File: src/rtl/dmac_pkg.sv
// Shared FSM state encoding and opmode bit positions for the burst DMA master.
package dmac_pkg;

  typedef enum logic [2:0] {
    S_IDLE    = 3'd0,
    S_POP     = 3'd1,
    S_REQUEST = 3'd2,
    S_READ    = 3'd3,
    S_WRITE   = 3'd4,
    S_DONE    = 3'd5,
    S_GAP     = 3'd6
  } state_t;

  localparam int OPM_SRC_INC = 0;
  localparam int OPM_DST_INC = 1;

endpackage

File: src/rtl/dmac_burst_buf.sv
// Burst staging buffer: BURST words, filled in read order and drained in the same order.
// Zero-latency read of the word at the read pointer; clr rewinds both pointers for the next burst.
module dmac_burst_buf #(
  parameter int DATA_W = 32,
  parameter int BURST  = 4
) (
  input  logic              clk,
  input  logic              reset_n,
  input  logic              clr,
  input  logic              we,
  input  logic [DATA_W-1:0] wdata,
  input  logic              re,
  output logic [DATA_W-1:0] rdata
);

  localparam int PW = (BURST > 1) ? $clog2(BURST) : 1;

  logic [DATA_W-1:0] mem [BURST];
  logic [PW-1:0]     wr_ptr;
  logic [PW-1:0]     rd_ptr;

  always_ff @(posedge clk or negedge reset_n) begin
    if (!reset_n) begin
      wr_ptr <= '0;
      rd_ptr <= '0;
      for (int i = 0; i < BURST; i++) mem[i] <= '0;
    end else if (clr) begin
      wr_ptr <= '0;
      rd_ptr <= '0;
    end else begin
      if (we) begin
        mem[wr_ptr] <= wdata;
        wr_ptr      <= wr_ptr + 1'b1;
      end
      if (re) rd_ptr <= rd_ptr + 1'b1;
    end
  end

  assign rdata = mem[rd_ptr];

endmodule

File: src/rtl/dmac_burst_master.sv
// Descriptor-driven DMA master: pops descriptors, copies each in read-burst / write-burst chunks.
// Waits indefinitely for M_grant in REQUEST; grant loss mid-burst is a sticky error, op_clear aborts.
module dmac_burst_master
  import dmac_pkg::*;
#(
  parameter int ADDR_W = 8,
  parameter int DATA_W = 32,
  parameter int SIZE_W = 16,
  parameter int CNT_W  = 4,
  parameter int BURST  = 4
) (
  input  logic              clk,
  input  logic              reset_n,
  input  logic              op_start,
  input  logic              op_clear,
  input  logic [1:0]        opmode,
  input  logic [ADDR_W-1:0] sc_addr,
  input  logic [ADDR_W-1:0] ds_addr,
  input  logic [SIZE_W-1:0] data_size,
  input  logic [CNT_W-1:0]  data_count,
  output logic              rd_en,
  output logic              M_req,
  input  logic              M_grant,
  output logic              M_wr,
  output logic [ADDR_W-1:0] M_address,
  output logic [DATA_W-1:0] M_dout,
  input  logic [DATA_W-1:0] M_din,
  output logic              op_done,
  output logic              err,
  output logic              busy,
  output logic [2:0]        state,
  output logic [SIZE_W-1:0] xfer_count
);

  localparam int CW = $clog2(BURST) + 1;

  state_t            st;
  state_t            nxt;
  logic [ADDR_W-1:0] src;
  logic [ADDR_W-1:0] dst;
  logic [SIZE_W-1:0] remaining;
  logic [1:0]        mode;
  logic [CW-1:0]     chunk;
  logic [CW-1:0]     chunk_c;
  logic [CW-1:0]     rd_idx;
  logic [CW-1:0]     wr_idx;
  logic              buf_clr;
  logic              buf_we;
  logic              buf_re;
  logic [DATA_W-1:0] buf_rdata;

  assign chunk_c = (remaining < SIZE_W'(BURST)) ? CW'(remaining) : CW'(BURST);

  always_comb begin
    nxt = st;
    case (st)
      S_IDLE:    if (!op_clear && op_start) nxt = (data_count != '0) ? S_POP : S_DONE;
      S_POP: begin
        if (op_clear)               nxt = S_IDLE;
        else if (data_size != '0)   nxt = S_REQUEST;
        else if (data_count != '0)  nxt = S_POP;
        else                        nxt = S_DONE;
      end
      S_REQUEST: begin
        if (op_clear)     nxt = S_IDLE;
        else if (M_grant) nxt = S_READ;
      end
      S_READ: begin
        if (op_clear)             nxt = S_IDLE;
        else if (!M_grant)        nxt = S_DONE;
        else if (rd_idx == chunk) nxt = S_WRITE;
      end
      S_WRITE: begin
        if (op_clear)                    nxt = S_IDLE;
        else if (!M_grant)               nxt = S_DONE;
        else if (wr_idx == chunk - 1'b1) nxt = S_GAP;
      end
      S_GAP: begin
        if (op_clear)              nxt = S_IDLE;
        else if (remaining != '0)  nxt = S_REQUEST;
        else if (data_count != '0) nxt = S_POP;
        else                       nxt = S_DONE;
      end
      S_DONE:    if (op_clear) nxt = S_IDLE;
      default:   nxt = S_IDLE;
    endcase
  end

  // The pop is issued one cycle ahead so the FIFO output is valid during POP.
  assign rd_en = reset_n && (nxt == S_POP);

  always_ff @(posedge clk or negedge reset_n) begin
    if (!reset_n) begin
      st         <= S_IDLE;
      M_req      <= 1'b0;
      M_wr       <= 1'b0;
      busy       <= 1'b0;
      op_done    <= 1'b0;
      err        <= 1'b0;
      xfer_count <= '0;
      src        <= '0;
      dst        <= '0;
      remaining  <= '0;
      mode       <= '0;
      chunk      <= '0;
      rd_idx     <= '0;
      wr_idx     <= '0;
    end else begin
      st      <= nxt;
      M_req   <= (nxt inside {S_REQUEST, S_READ, S_WRITE});
      M_wr    <= (nxt == S_WRITE);
      busy    <= !(nxt inside {S_IDLE, S_DONE});
      op_done <= (nxt == S_DONE);

      if (st == S_IDLE && nxt != S_IDLE) begin
        err        <= 1'b0;
        xfer_count <= '0;
      end
      if (st == S_DONE && nxt == S_IDLE) begin
        err        <= 1'b0;
        xfer_count <= '0;
      end
      if ((st == S_READ || st == S_WRITE) && !op_clear && !M_grant) err <= 1'b1;

      if (st == S_POP) begin
        src       <= sc_addr;
        dst       <= ds_addr;
        remaining <= data_size;
        mode      <= opmode;
      end
      if (st == S_REQUEST) begin
        chunk  <= chunk_c;
        rd_idx <= '0;
        wr_idx <= '0;
      end
      if (st == S_READ && rd_idx != chunk) begin
        src    <= src + ADDR_W'(mode[OPM_SRC_INC]);
        rd_idx <= rd_idx + 1'b1;
      end
      // A write only counts once the bus still holds grant for it.
      if (st == S_WRITE && M_grant) begin
        dst    <= dst + ADDR_W'(mode[OPM_DST_INC]);
        wr_idx <= wr_idx + 1'b1;
        if (xfer_count != '1) xfer_count <= xfer_count + 1'b1;
        if (nxt == S_GAP)     remaining  <= remaining - SIZE_W'(chunk);
      end
    end
  end

  // Read data trails its address by one cycle, so the first READ cycle stores nothing.
  assign buf_we  = (st == S_READ) && (rd_idx != '0);
  assign buf_re  = (st == S_WRITE);
  assign buf_clr = !(st == S_READ || st == S_WRITE);

  dmac_burst_buf #(
    .DATA_W (DATA_W),
    .BURST  (BURST)
  ) u_buf (
    .clk     (clk),
    .reset_n (reset_n),
    .clr     (buf_clr),
    .we      (buf_we),
    .wdata   (M_din),
    .re      (buf_re),
    .rdata   (buf_rdata)
  );

  assign M_address = (st == S_READ) ? src : (st == S_WRITE) ? dst : '0;
  assign M_dout    = (st == S_WRITE) ? buf_rdata : '0;
  assign state     = st;

endmodule

File: config.mk
export PLATFORM = asap7
export DESIGN_NAME = dmac_burst_master
export DESIGN_NICKNAME = d
export VERILOG_FILES = /design/src/rtl/dmac_pkg.sv /design/src/rtl/dmac_burst_buf.sv /design/src/rtl/dmac_burst_master.sv
export SDC_FILE = /design/constraint.sdc
export NUM_CORES = 1
export LEC_CHECK = 0
export ABC_AREA = 1
export ABC_CLOCK_PERIOD_IN_PS = 475
export CAP_MARGIN = 20
export CELL_PAD_IN_SITES_DETAIL_PLACEMENT = 1
export CELL_PAD_IN_SITES_GLOBAL_PLACEMENT = 2
export CORE_MARGIN = 1.5
export CORE_UTILIZATION = 44
export CORNER = TC
export CTS_BUF_LIST = BUFx2_ASAP7_75t_R BUFx4_ASAP7_75t_R BUFx8_ASAP7_75t_R
export CTS_CLUSTER_DIAMETER = 50
export DETAILED_ROUTE_END_ITERATION = 8
export DONT_BUFFER_PORTS = 1
export GPL_ROUTABILITY_DRIVEN = 0
export PLACE_DENSITY = 0.84
export SLEW_MARGIN = 20
export SYNTH_ARGS = -nofsm -noshare
export SYNTH_HDL_FRONTEND = slang
export SYNTH_SLANG_ARGS = --single-unit
File: constraint.sdc
# times in ps, capacitances in fF
create_clock -name clk -period 475 [get_ports clk]
set_clock_uncertainty 15 [all_clocks]
set_input_delay 23.75 -clock clk [delete_from_list [all_inputs] [get_ports clk]]
set_output_delay 23.75 -clock clk [all_outputs]
set_load 0.5 [all_outputs]
Word-level counts from Yosys, hierarchy flattened --
Index checks and enable logic that the tools add are counted.
Storage, ports and cells: bits of input ports 75, output and inout bits 65, word-level logic and storage cells 129, register bits after elaboration 199
Operators by class: reduce and logical (&&, ||, !) cells 29, eq/ne operators 18, $add $sub $neg 9, order comparisons 4, bitwise logic cells 2, muxes and demuxes 47
Operators by type and width (number):
- 128-bit bitwise mux | 1
- 32-bit 2-to-1 mux | 4
- 16-bit 2-to-1 mux | 7
- 32-bit binary-select mux with 2-bit select | 1
- 32-bit demux with 2-bit select | 1
- 3-bit 2-to-1 mux | 19
- 8-bit 2-to-1 mux | 6
- 16-bit nonzero test | 2
- 3-bit case mux with 7 select lines | 1
- 3-bit equality test, second input constant | 6
- 16-bit by 1-bit adder with 16-bit output, second input constant | 1
- 8-bit by 1-bit adder with 8-bit output | 2
- 16-bit by 3-bit < comparator with 1-bit output, second input constant | 1
- 16-bit != test, second input constant | 1
- 16-bit by 3-bit subtractor with 16-bit output | 1
- 3-bit by 2-bit equality test with 1-bit output, second input constant | 4
- 3-bit nonzero test | 4
- 1-bit logical AND | 10
- 2-bit nonzero test | 5
- 2-bit 2-to-1 mux | 4
- 3-bit by 1-bit adder with 3-bit output, second input constant | 2
- 3-bit by 1-bit equality test with 1-bit output, second input constant | 2
- 3-bit equality test | 2
- 3-bit greater-or-equal comparator, second input constant | 2
- other kinds (12) | 20

Logic depth before layout (Yosys ltp) --
Gate-level depths: netlist (run 1).
word-level depth 12, mapped depth 14, depth with buffers taken out 12

Hierarchy --
A second synthesis (run 1) with hierarchy kept.
Second synthesis, totals: cells, all modules 1466, area total of the unflattened synthesis 214.268 um2
Modules (own cells, without submodules):
- dmac_burst_buf | sequential area each 50.039 um2, cells an instance 940, instances 1, area each 145.129 um2
- dmac_burst_master | sequential area each 25.398 um2, cells an instance 526, instances 1, area each 69.138 um2

Least setup slack after synthesis (run 1) --
No wires, ideal clock.
path type reg2reg, start point reg st[0] (netlist: state[0]), end point reg xfer_count[11], setup slack 66.7 ps, path buffers 2, arrival time 364.6 ps, stages on the path, launching flop included 13, clock period less this slack 408.3 ps, library setup time 28.6 ps, required time 431.4 ps, path through DFFASRHQNx1 NOR2x2 NAND2x2 AOI21x1 BUFx2 OAI21x1 NAND2x1 NOR2x1 NAND2x1 NOR3x1 OAI21x1 BUFx6f OAI21x1
Between the ends: word-level cells in the longest chain between the ends 10, elaborated cells between the ends (all ways) 27, those cells by class 6 x eq/ne; 15 x mux; 6 x reduce/logical
Ends and longest elaborated chain:
- start: declaration | RTL line dmac_burst_master.sv:37 | state_t st;
- start signal: assignment | RTL line dmac_burst_master.sv:109 | st <= nxt;
- 3-bit 2-to-1 mux, on equally long branches | RTL line dmac_burst_master.sv:76, dmac_burst_master.sv:71
- 3-bit 2-to-1 mux, on equally long branches | RTL line dmac_burst_master.sv:75, dmac_burst_master.sv:70
- 3-bit 2-to-1 mux, on equally long branches | RTL line dmac_burst_master.sv:74, dmac_burst_master.sv:69
- 3-bit case mux with 7 select lines | RTL line dmac_burst_master.sv:56 | case (st)
- 3-bit nonzero test | RTL line dmac_burst_master.sv:115 | if (st == S_IDLE && nxt != S_IDLE) begin
- 1-bit logical AND | RTL line dmac_burst_master.sv:115
- 16-bit 2-to-1 mux | RTL line dmac_burst_master.sv:115
- 16-bit 2-to-1 mux | RTL line dmac_burst_master.sv:119 | if (st == S_DONE && nxt == S_IDLE) begin
- 16-bit 2-to-1 mux | RTL line dmac_burst_master.sv:144 | if (xfer_count != '1) xfer_count <= xfer_count + 1'b1;
- 16-bit 2-to-1 mux (*) | RTL line dmac_burst_master.sv:141 | if (st == S_WRITE && M_grant) begin
- end signal: assignment | RTL line dmac_burst_master.sv:144
- end: declaration | RTL line dmac_burst_master.sv:32 | output logic [SIZE_W-1:0] xfer_count
Mark *: on every way between the ends. The rest lies on a longest branch, timed or not. A chain may end at the register's enable or synchronous reset.

Final worst setup path (run 1) --
start point reg st[0] (netlist: state[0]), end point reg remaining[8]
Between the ends: word-level cells in the longest chain between the ends 7, elaborated cells between the ends (all ways) 23, those cells by class 7 x eq/ne; 14 x mux; 2 x reduce/logical
Ends and longest elaborated chain:
- 3-bit 2-to-1 mux, on equally long branches | RTL line dmac_burst_master.sv:76, dmac_burst_master.sv:71
- 3-bit 2-to-1 mux, on equally long branches | RTL line dmac_burst_master.sv:75, dmac_burst_master.sv:70
- 3-bit 2-to-1 mux, on equally long branches | RTL line dmac_burst_master.sv:74, dmac_burst_master.sv:69
- 3-bit case mux with 7 select lines | RTL line dmac_burst_master.sv:56
- 3-bit equality test | RTL line dmac_burst_master.sv:145 | if (nxt == S_GAP) remaining <= remaining - SIZE_W'(chunk);
- 16-bit 2-to-1 mux | RTL line dmac_burst_master.sv:145
- 16-bit 2-to-1 mux (*) | RTL line dmac_burst_master.sv:141
- end signal: assignment | RTL line dmac_burst_master.sv:128 | remaining <= data_size;
- end signal: assignment | RTL line dmac_burst_master.sv:145
- end: declaration | RTL line dmac_burst_master.sv:41 | logic [SIZE_W-1:0] remaining;
Marks and branches as above.

==> metrics.yaml, run 1 <==
end_kind: "flop"
fmax_mhz: 2200
track_usage_pct: 9.88
drtIter0Drc: 271
crit_chain: "NAND2x2 -> NOR2x2 -> NAND2x2 -> AOI21x1 -> NAND2x1 -> INVx1 -> NAND2x1 -> INVx1 -> BUFx3 -> AO32x1 -> BUFx2 -> AO21x1"
drv_slew: 0
postLayoutCoreUtil_pct: 57.2
power_frac_comb_pct: 45.5
clk_pin_slew_ps: 21
viasPerCell: 6.91
cts.sinks: 199
finalHoldViolations: 0
min_from: "M_grant"
yosys.area.top_type_share_pct: 46.4
yosys_warnings: 1
num_rows: 70
synthXorXnorAreaFrac_pct: 2.48
vias: 12919
grt_pass1_wl_mm: 6.27
ys_top_cells_by_count: "DFFASRHQNx1, AO21x1, NAND2x1"
syn_area_per_cell_um2: 0.142
wl_per_cell_um: 2.23
areaGrowthSynthToFinish_pct: 27.5
synth_most_common_cell: "DFFASRHQNx1"
cap_violations: 0
peakVddDrop_uv: 2520
syn-cell-area_um2: 163
clockBufferDepth: 2
relSlewSlack_pct: 38.5
cp.required_ps: 535
synth.distinct_cells: 36
max_stage_delay_ps: 92
async_flop_share_pct: 100
numCtsBuffers: 17
num_antenna_cells: 0
ant_nets: 0
start_util_pct: 44.9
power-per-cell-area_mw_per_mm2: 7840
ys_seq_elements: 199
seq_area_um2: 75.4
fillCellCount: 2691
insertion_delay_ps: 83
io_buffers: 0
multiInputGateArea_um2: 77.8
drc: 0
grt_pass1_vias: 11995
seqPwrFrac_pct: 34.6
synth-seq-area-share_pct: 46.4
crit_arrival_ps: 515
p_switching_mw: 0.629
die_w_um: 22.2
path_buf_inv: 4
status: "complete, no violations"
grt_max_degree: 110
io_pins: 140
synth_largest_area_cell: "DFFASRHQNx1"
rsz0062_at_grt: "false"
syn_inst: 1141
cpLargestDelayFamily: "simple AND/OR/NAND/NOR gates"
startpoint: "state[0]"
hpwl_mm: 2.48
internal_power_mw: 0.995
synthTopCellsByArea: "DFFASRHQNx1, AO21x1, NAND2x1, OA21x2, NOR2x1"
r2r_start: "state[0]"
htree_levels: 4
drtPass1Iterations: 4
finalCritPeriodShare_pct: 95.9
p_leak_nw: 156
synth_flop_cell: "DFFASRHQNx1"
drive_gt1_share_pct: 36.4
dieArea_um2: 494
finish.net_count: 1792
synth_compound_area_share_pct: 27.0
min_path_type: "input pin to flop"
setup-violations-final: 0
grt_overflow: 0
switching_share_pct: 38.7
cts_tree: "built"
routed_wl_mm: 4.16
tightest_slew_ps: 197
core_um2: 362
die_h_um: 22.2
period_minus_slack_ps: 456
path_max_fanout: 14
path_class: "flop to flop"
synth_simple_gate_area_share_pct: 18.2
cts_root_buffer: "BUFx4"
p_clk_share_pct: 19.9
synthAdderAreaFrac_pct: 0.206
total_power_mw: 1.62
start_kind: "flop"
fin_tns_setup_ps: 0
synth_comb_area_leader: "compound AO/OA/AOI/OAI gates"
crit_slowest_cell: "DFFASRHQNx1"
==> worst paths after layout <==
| path | cells past startpoint | end | slack [ps] |
|---|---|---|---|
| setup / recovery | 12 | remaining[8] | 19 |
| hold / removal | 6 | state[0] | 5 |
| setup reg to reg | 12 | remaining[8] | 19 |
| hold reg to reg | 1 | xfer_count[2] | 41 |
| max in group asynchronous | 7 | rd_idx[2] | 315 |
| min in group asynchronous | 6 | u_buf.mem[88] | 10 |
==> through the flow <==
stage | instances | instance area (um2) | hold WS [ps] | setup slack (ps)
global route | 1869 | 207 | 0.463 | 2.30
CTS | 1765 | 199 | -58.4 | 10.5
detailed placement | 1438 | 173 | -7.67 | 32.0
finish | 1869 | 207 | 5.26 | 19.5
global placement | 1438 | 173 | -6.14 | 42.3
floorplan | 1339 | 171 | -12.4 | 66.7
==> kinds of logic after synthesis <==
kind of cell               Yosys count
AOI/OAI and AO/OA                  433
and+or+nand+nor                    321
DFF                                199
buffers and inverters              160
xor gates and xnor gates            25
adders and majority gates            2
other                                1
==> power groups by stage <==
stage / clock network, mW / logic (mW) / registers, mW
5_1_grt: 0.344 / 0.773 / 0.569
3_3_place_gp: 0 / 0.591 / 0.572
3_5_place_dp: 0 / 0.596 / 0.573
6_report: 0.324 / 0.738 / 0.562
4_1_cts: 0.330 / 0.689 / 0.564
2_1_floorplan: 0 / 0.551 / 0.559
==> flip-flops by register name, summed over array words and instances, names as in the netlist, 2 cells and up <==
register	flops
mode	2
u_buf.rd_ptr	2
remaining	16
wr_idx	3
u_buf.mem	128
state	3
dst	8
xfer_count	16
chunk	3
src	8
u_buf.wr_ptr	2
rd_idx	3
==> worst min-delay path, cell delays in order <==
cell and delay (ps):
BUFx2 15, BUFx2 26, OAI21x1 15, NAND2x1 9
AOI21x1 13, NAND2x1 14
==> cell usage in the layout, fill, tap and decap left out <==
| cell | synthesis | final |
|---|---|---|
| BUFx24 | 0 | 1 |
| AND3x1 | 20 | 20 |
| OAI21x1 | 36 | 36 |
| NOR2x2 | 5 | 5 |
| INVx1 | 85 | 84 |
| XOR2x1 | 1 | 1 |
| OR3x1 | 10 | 10 |
| NOR2x1 | 86 | 86 |
| XOR2x2 | 22 | 22 |
| FAx1 | 1 | 1 |
| BUFx6f | 1 | 8 |
| INVx2 | 5 | 9 |
| OR4x1 | 2 | 2 |
| AOI211x1 | 1 | 1 |
| AO21x1 | 198 | 198 |
| INVx4 | 1 | 1 |
| AND2x2 | 24 | 24 |
| BUFx3 | 3 | 22 |
| NAND3x1 | 9 | 9 |
| CKINVDCx5p33 | 0 | 1 |
| AO22x1 | 5 | 5 |
| OA21x2 | 105 | 105 |
| NAND2x2 | 4 | 4 |
| AO221x1 | 10 | 10 |
| INVx3 | 3 | 7 |
| NOR3x1 | 4 | 4 |
| NAND2x1 | 157 | 157 |
| OAI22x1 | 2 | 2 |
| XNOR2x2 | 2 | 2 |
| AOI21x1 | 56 | 56 |
| MAJx2 | 1 | 1 |
| DFFASRHQNx1 | 199 | 199 |
| AOI22x1 | 3 | 3 |
| BUFx4 | 0 | 1 |
| BUFx2 | 61 | 393 |
| BUFx8 | 0 | 20 |
| AOI221x1 | 1 | 1 |
| TIEHIx1 | 1 | 199 |
| AO32x1 | 16 | 16 |
| INVx5 | 0 | 3 |
==> cell type report <==
| class | instances | area share [%] |
|---|---|---|
| flip-flops and latches | 199 | 36.4 |
| tie cells | 199 | 4.20 |
| clock buffers | 21 | 1.64 |
| inverters | 94 | 2.09 |
| repair buffers | 424 | 15.6 |
| well taps | 140 | 1.97 |
| multi-input cells | 781 | 37.5 |
| clock inverters | 11 | 0.528 |
==> layer usage <==
metal / vias up / track usage (%) / wire [um]
M7: - / 0 / 0
M6: 0 / 0 / 0
M5: 0 / 2.23 / 102
M4: 98 / 3.19 / 372
M3: 700 / 20.9 / 2150
M2: 7354 / 21.8 / 1540
M1: 4767 / - / -
==> timing repair <==
| action | 4_1_cts | 5_1_grt |
|---|---|---|
| endpoints found under the hold margin | 374 | 90 |
| hold buffers | 295 | 98 |
| setup buffers | 0 | 5 |
| setup endpoints to repair | 0 | 16 |
Power figures use the tool's default switching activity.
==> run 2: changes to the inputs <==
- CORE_UTILIZATION: 44 -> 43
- CTS_BUF_LIST: BUFx2_ASAP7_75t_R BUFx4_ASAP7_75t_R BUFx8_ASAP7_75t_R -> unset
- PLACE_DENSITY: 0.84 -> 0.83
==> run 2 against run 1 <==
Net effect: routed wire length up 1.1%; worst hold slack better by 2.1 ps; flip-flop and latch count did not move; global-route usage decreased by 0.21 points; die area is 2.0% higher; maximum frequency is 0.69% lower; total power increased by 3.7%; cell count grew 0.43%; largest power group unchanged; sequential share of layout area decreased by 0.23 points; largest cell class unchanged; setup slack worse by 3.1 ps.
==> metrics.yaml, run 2 (synthesis gave the netlist of run 1 again) <==
drv_slew: 0  # unchanged
die_h_um: 22.4  # was 22.2 um
r2r_start: "state[2]"  # was state[0]
wl_per_cell_um: 2.24  # was 2.23 um
start_util_pct: 43.7  # was 44.9%
num_antenna_cells: 0  # unchanged
io_buffers: 0  # unchanged
areaGrowthSynthToFinish_pct: 28.3  # was 27.5%
clk_pin_slew_ps: 20  # was 21 ps
place_area_um2: 173  # unchanged
finalHoldWorstSlack_ps: 7.39  # was 5.26 ps
crit_end: "xfer_count[9]"  # was remaining[8]
relSlewSlack_pct: 29.6  # was 38.5%
grt_max_degree: 116  # was 110
tightest_slew_ps: 225  # was 197 ps
crit_arrival_ps: 522  # was 515 ps
r2r_slack_ps: 16  # was 19 ps
largestRegisters: "u_buf.mem: 128 flops, remaining: 16 flops, xfer_count: 16 flops"  # unchanged
r2r_end: "xfer_count[9]"  # was remaining[8]
track_usage_pct: 9.67  # was 9.88%
regMostFlops: "u_buf.mem"  # unchanged
viasPerCell: 6.84  # was 6.91
grt_pass1_wl_mm: 6.31  # was 6.27 mm
hpwl_mm: 2.46  # was 2.48 mm
path_max_fanout: 15  # was 14
p_leak_nw: 158  # was 156 nW
ant_nets: 0  # unchanged
r2r_cells: 13  # was 12
routed_wl_mm: 4.21  # was 4.16 mm
vias: 12848  # was 12919
io_pins: 140  # unchanged
status: "complete, no violations"  # unchanged
max_stage_delay_ps: 93  # was 92 ps
cap_violations: 0  # unchanged
numCtsBuffers: 17  # unchanged
cts_root_buffer: "BUFx4"  # unchanged
drive_gt1_share_pct: 36.6  # was 36.4%
finish.net_count: 1798  # was 1792
mostFrequentLayoutCells: "BUFx2, DFFASRHQNx1, TIEHIx1"  # unchanged
path_class: "flop to flop"  # unchanged
postLayoutCoreUtil_pct: 56.1  # was 57.2%
grt_overflow: 0  # unchanged
finalInstanceArea_um2: 209  # was 207 um2
end_kind: "flop"  # unchanged
period_minus_slack_ps: 459  # was 456 ps
seqPwrFrac_pct: 33.4  # was 34.6%
insertion_delay_ps: 89  # was 83 ps
core_um2: 372  # was 362 um2
start_kind: "flop"  # unchanged
switching_share_pct: 37.9  # was 38.7%
total_power_mw: 1.68  # was 1.62 mW
die_w_um: 22.4  # was 22.2 um
p_clk_share_pct: 22.5  # was 19.9%
cts.sinks: 199  # unchanged
p_switching_mw: 0.638  # was 0.629 mW
crit_chain: "BUFx3 -> INVx3 -> NOR2x1 -> AND2x2 -> INVx1 -> OAI21x1 -> OAI21x1 -> OAI21x1 -> BUFx2 -> INVx2 -> AOI21x1 -> OAI21x1 -> OAI21x1"  # was NAND2x2 -> NOR2x2 -> NAND2x2 -> AOI21x1 -> NAND2x1 -> INVx1 -> NAND2x1 -> INVx1 -> BUFx3 -> AO32x1 -> BUFx2 -> AO21x1
crit_path_frequent_cell: "OAI21x1"
startpoint: "state[2]"  # was state[0]
power-per-cell-area_mw_per_mm2: 8080  # was 7840 mW/mm2
largest_reg_flops: 128  # unchanged
finalCritPeriodShare_pct: 96.6  # was 95.9%
drtIter0Drc: 263  # was 271
dieArea_um2: 504  # was 494 um2
setup-violations-final: 0  # unchanged
num_rows: 71  # was 70
finalHoldViolations: 0  # unchanged
crit_slowest_cell: "DFFASRHQNx1"  # unchanged
clockBufferDepth: 2  # unchanged
peakVddDrop_uv: 3320  # was 2520 uV
drc: 0  # unchanged
htree_levels: 4  # unchanged
cp.required_ps: 538  # was 535 ps
final_common_cell: "BUFx2"  # unchanged
internal_power_mw: 1.05  # was 0.995 mW
cts_tree: "built"  # unchanged
grt_pass1_vias: 11838  # was 11995
seq_area_um2: 75.4  # unchanged
power_frac_comb_pct: 44.2  # was 45.5%
drtPass1Iterations: 3  # was 4
fmax_mhz: 2180  # was 2200 MHz
multiInputGateArea_um2: 77.8  # unchanged
min_path_type: "input pin to flop"  # unchanged
fillCellCount: 2732  # was 2691
[run 2: changes by cell type in the layout (fill, tap and decap cells not counted), sizes merged]
cell | previous run | this run
BUF | 445 | 454
INV | 104 | 101
[run 2: repair_timing]
item                       4_1_cts  5_1_grt
setup buffers                    0        2
hold endpoints to repair       377       51
hold buffers                   296      106
setup endpoints to repair        0       17
[run 2: worst min path at each step]
stage | from | end | cells after the start
final | data_size[9] | state[0] | 7
after global routing | data_size[9] | state[0] | 7
after CTS | data_count[2] | state[2] | 2
after detailed placement | reset_n | xfer_count[2] | 0
after global placement | reset_n | xfer_count[9] | 0
after floorplan | reset_n | M_req | 0
[run 2: worst max-delay path: cells and delay by family, from the launching register on]
family / cells / cell delay (ps)
buffers and inverters: 5 / 107
and+or+nand+nor: 2 / 46
AOI/OAI and AO/OA: 6 / 176
DFF: 1 / 93
[run 2: per-stage QoR]
step                      TNS [ps]  std cells  setup WS (ps)
after floorplan                  0       1339           66.7
after global placement           0       1440           32.9
after detailed placement         0       1440           27.2
after CTS                        0       1768           7.25
after global routing         -10.5       1877          -2.37
final                            0       1877           16.3
[run 2: metal layers]
metal | global-route usage, % | vias up | part of all wire, % | wire length, um
M6 | 0 | 0 | 0 | 0
M5 | 2.57 | 0 | 2.6 | 108
M7 | 0 | - | 0 | 0
M4 | 2.62 | 104 | 7.6 | 321
M3 | 20.7 | 640 | 53 | 2240
M2 | 21.1 | 7326 | 37 | 1540
M1 | - | 4778 | - | -
[run 2: power groups by stage]
stage | clock, mW | combinational (mW) | sequential (mW)
global route | 0.399 | 0.780 | 0.568
finish | 0.378 | 0.744 | 0.562
CTS | 0.385 | 0.687 | 0.564
floorplan | 0 | 0.551 | 0.559
global placement | 0 | 0.591 | 0.572
detailed placement | 0 | 0.595 | 0.572
[run 2: final cells by class]
cell class / instances / share of cell area [%]
Multi-Input combinational cell: 781 / 37.3
Sequential cell: 199 / 36.2
Timing Repair Buffer: 430 / 15.7
Tie cell: 199 / 4.17
Clock buffer: 24 / 2.08
Inverter: 94 / 2.08
Tap cell: 142 / 1.99
Clock inverter: 8 / 0.454
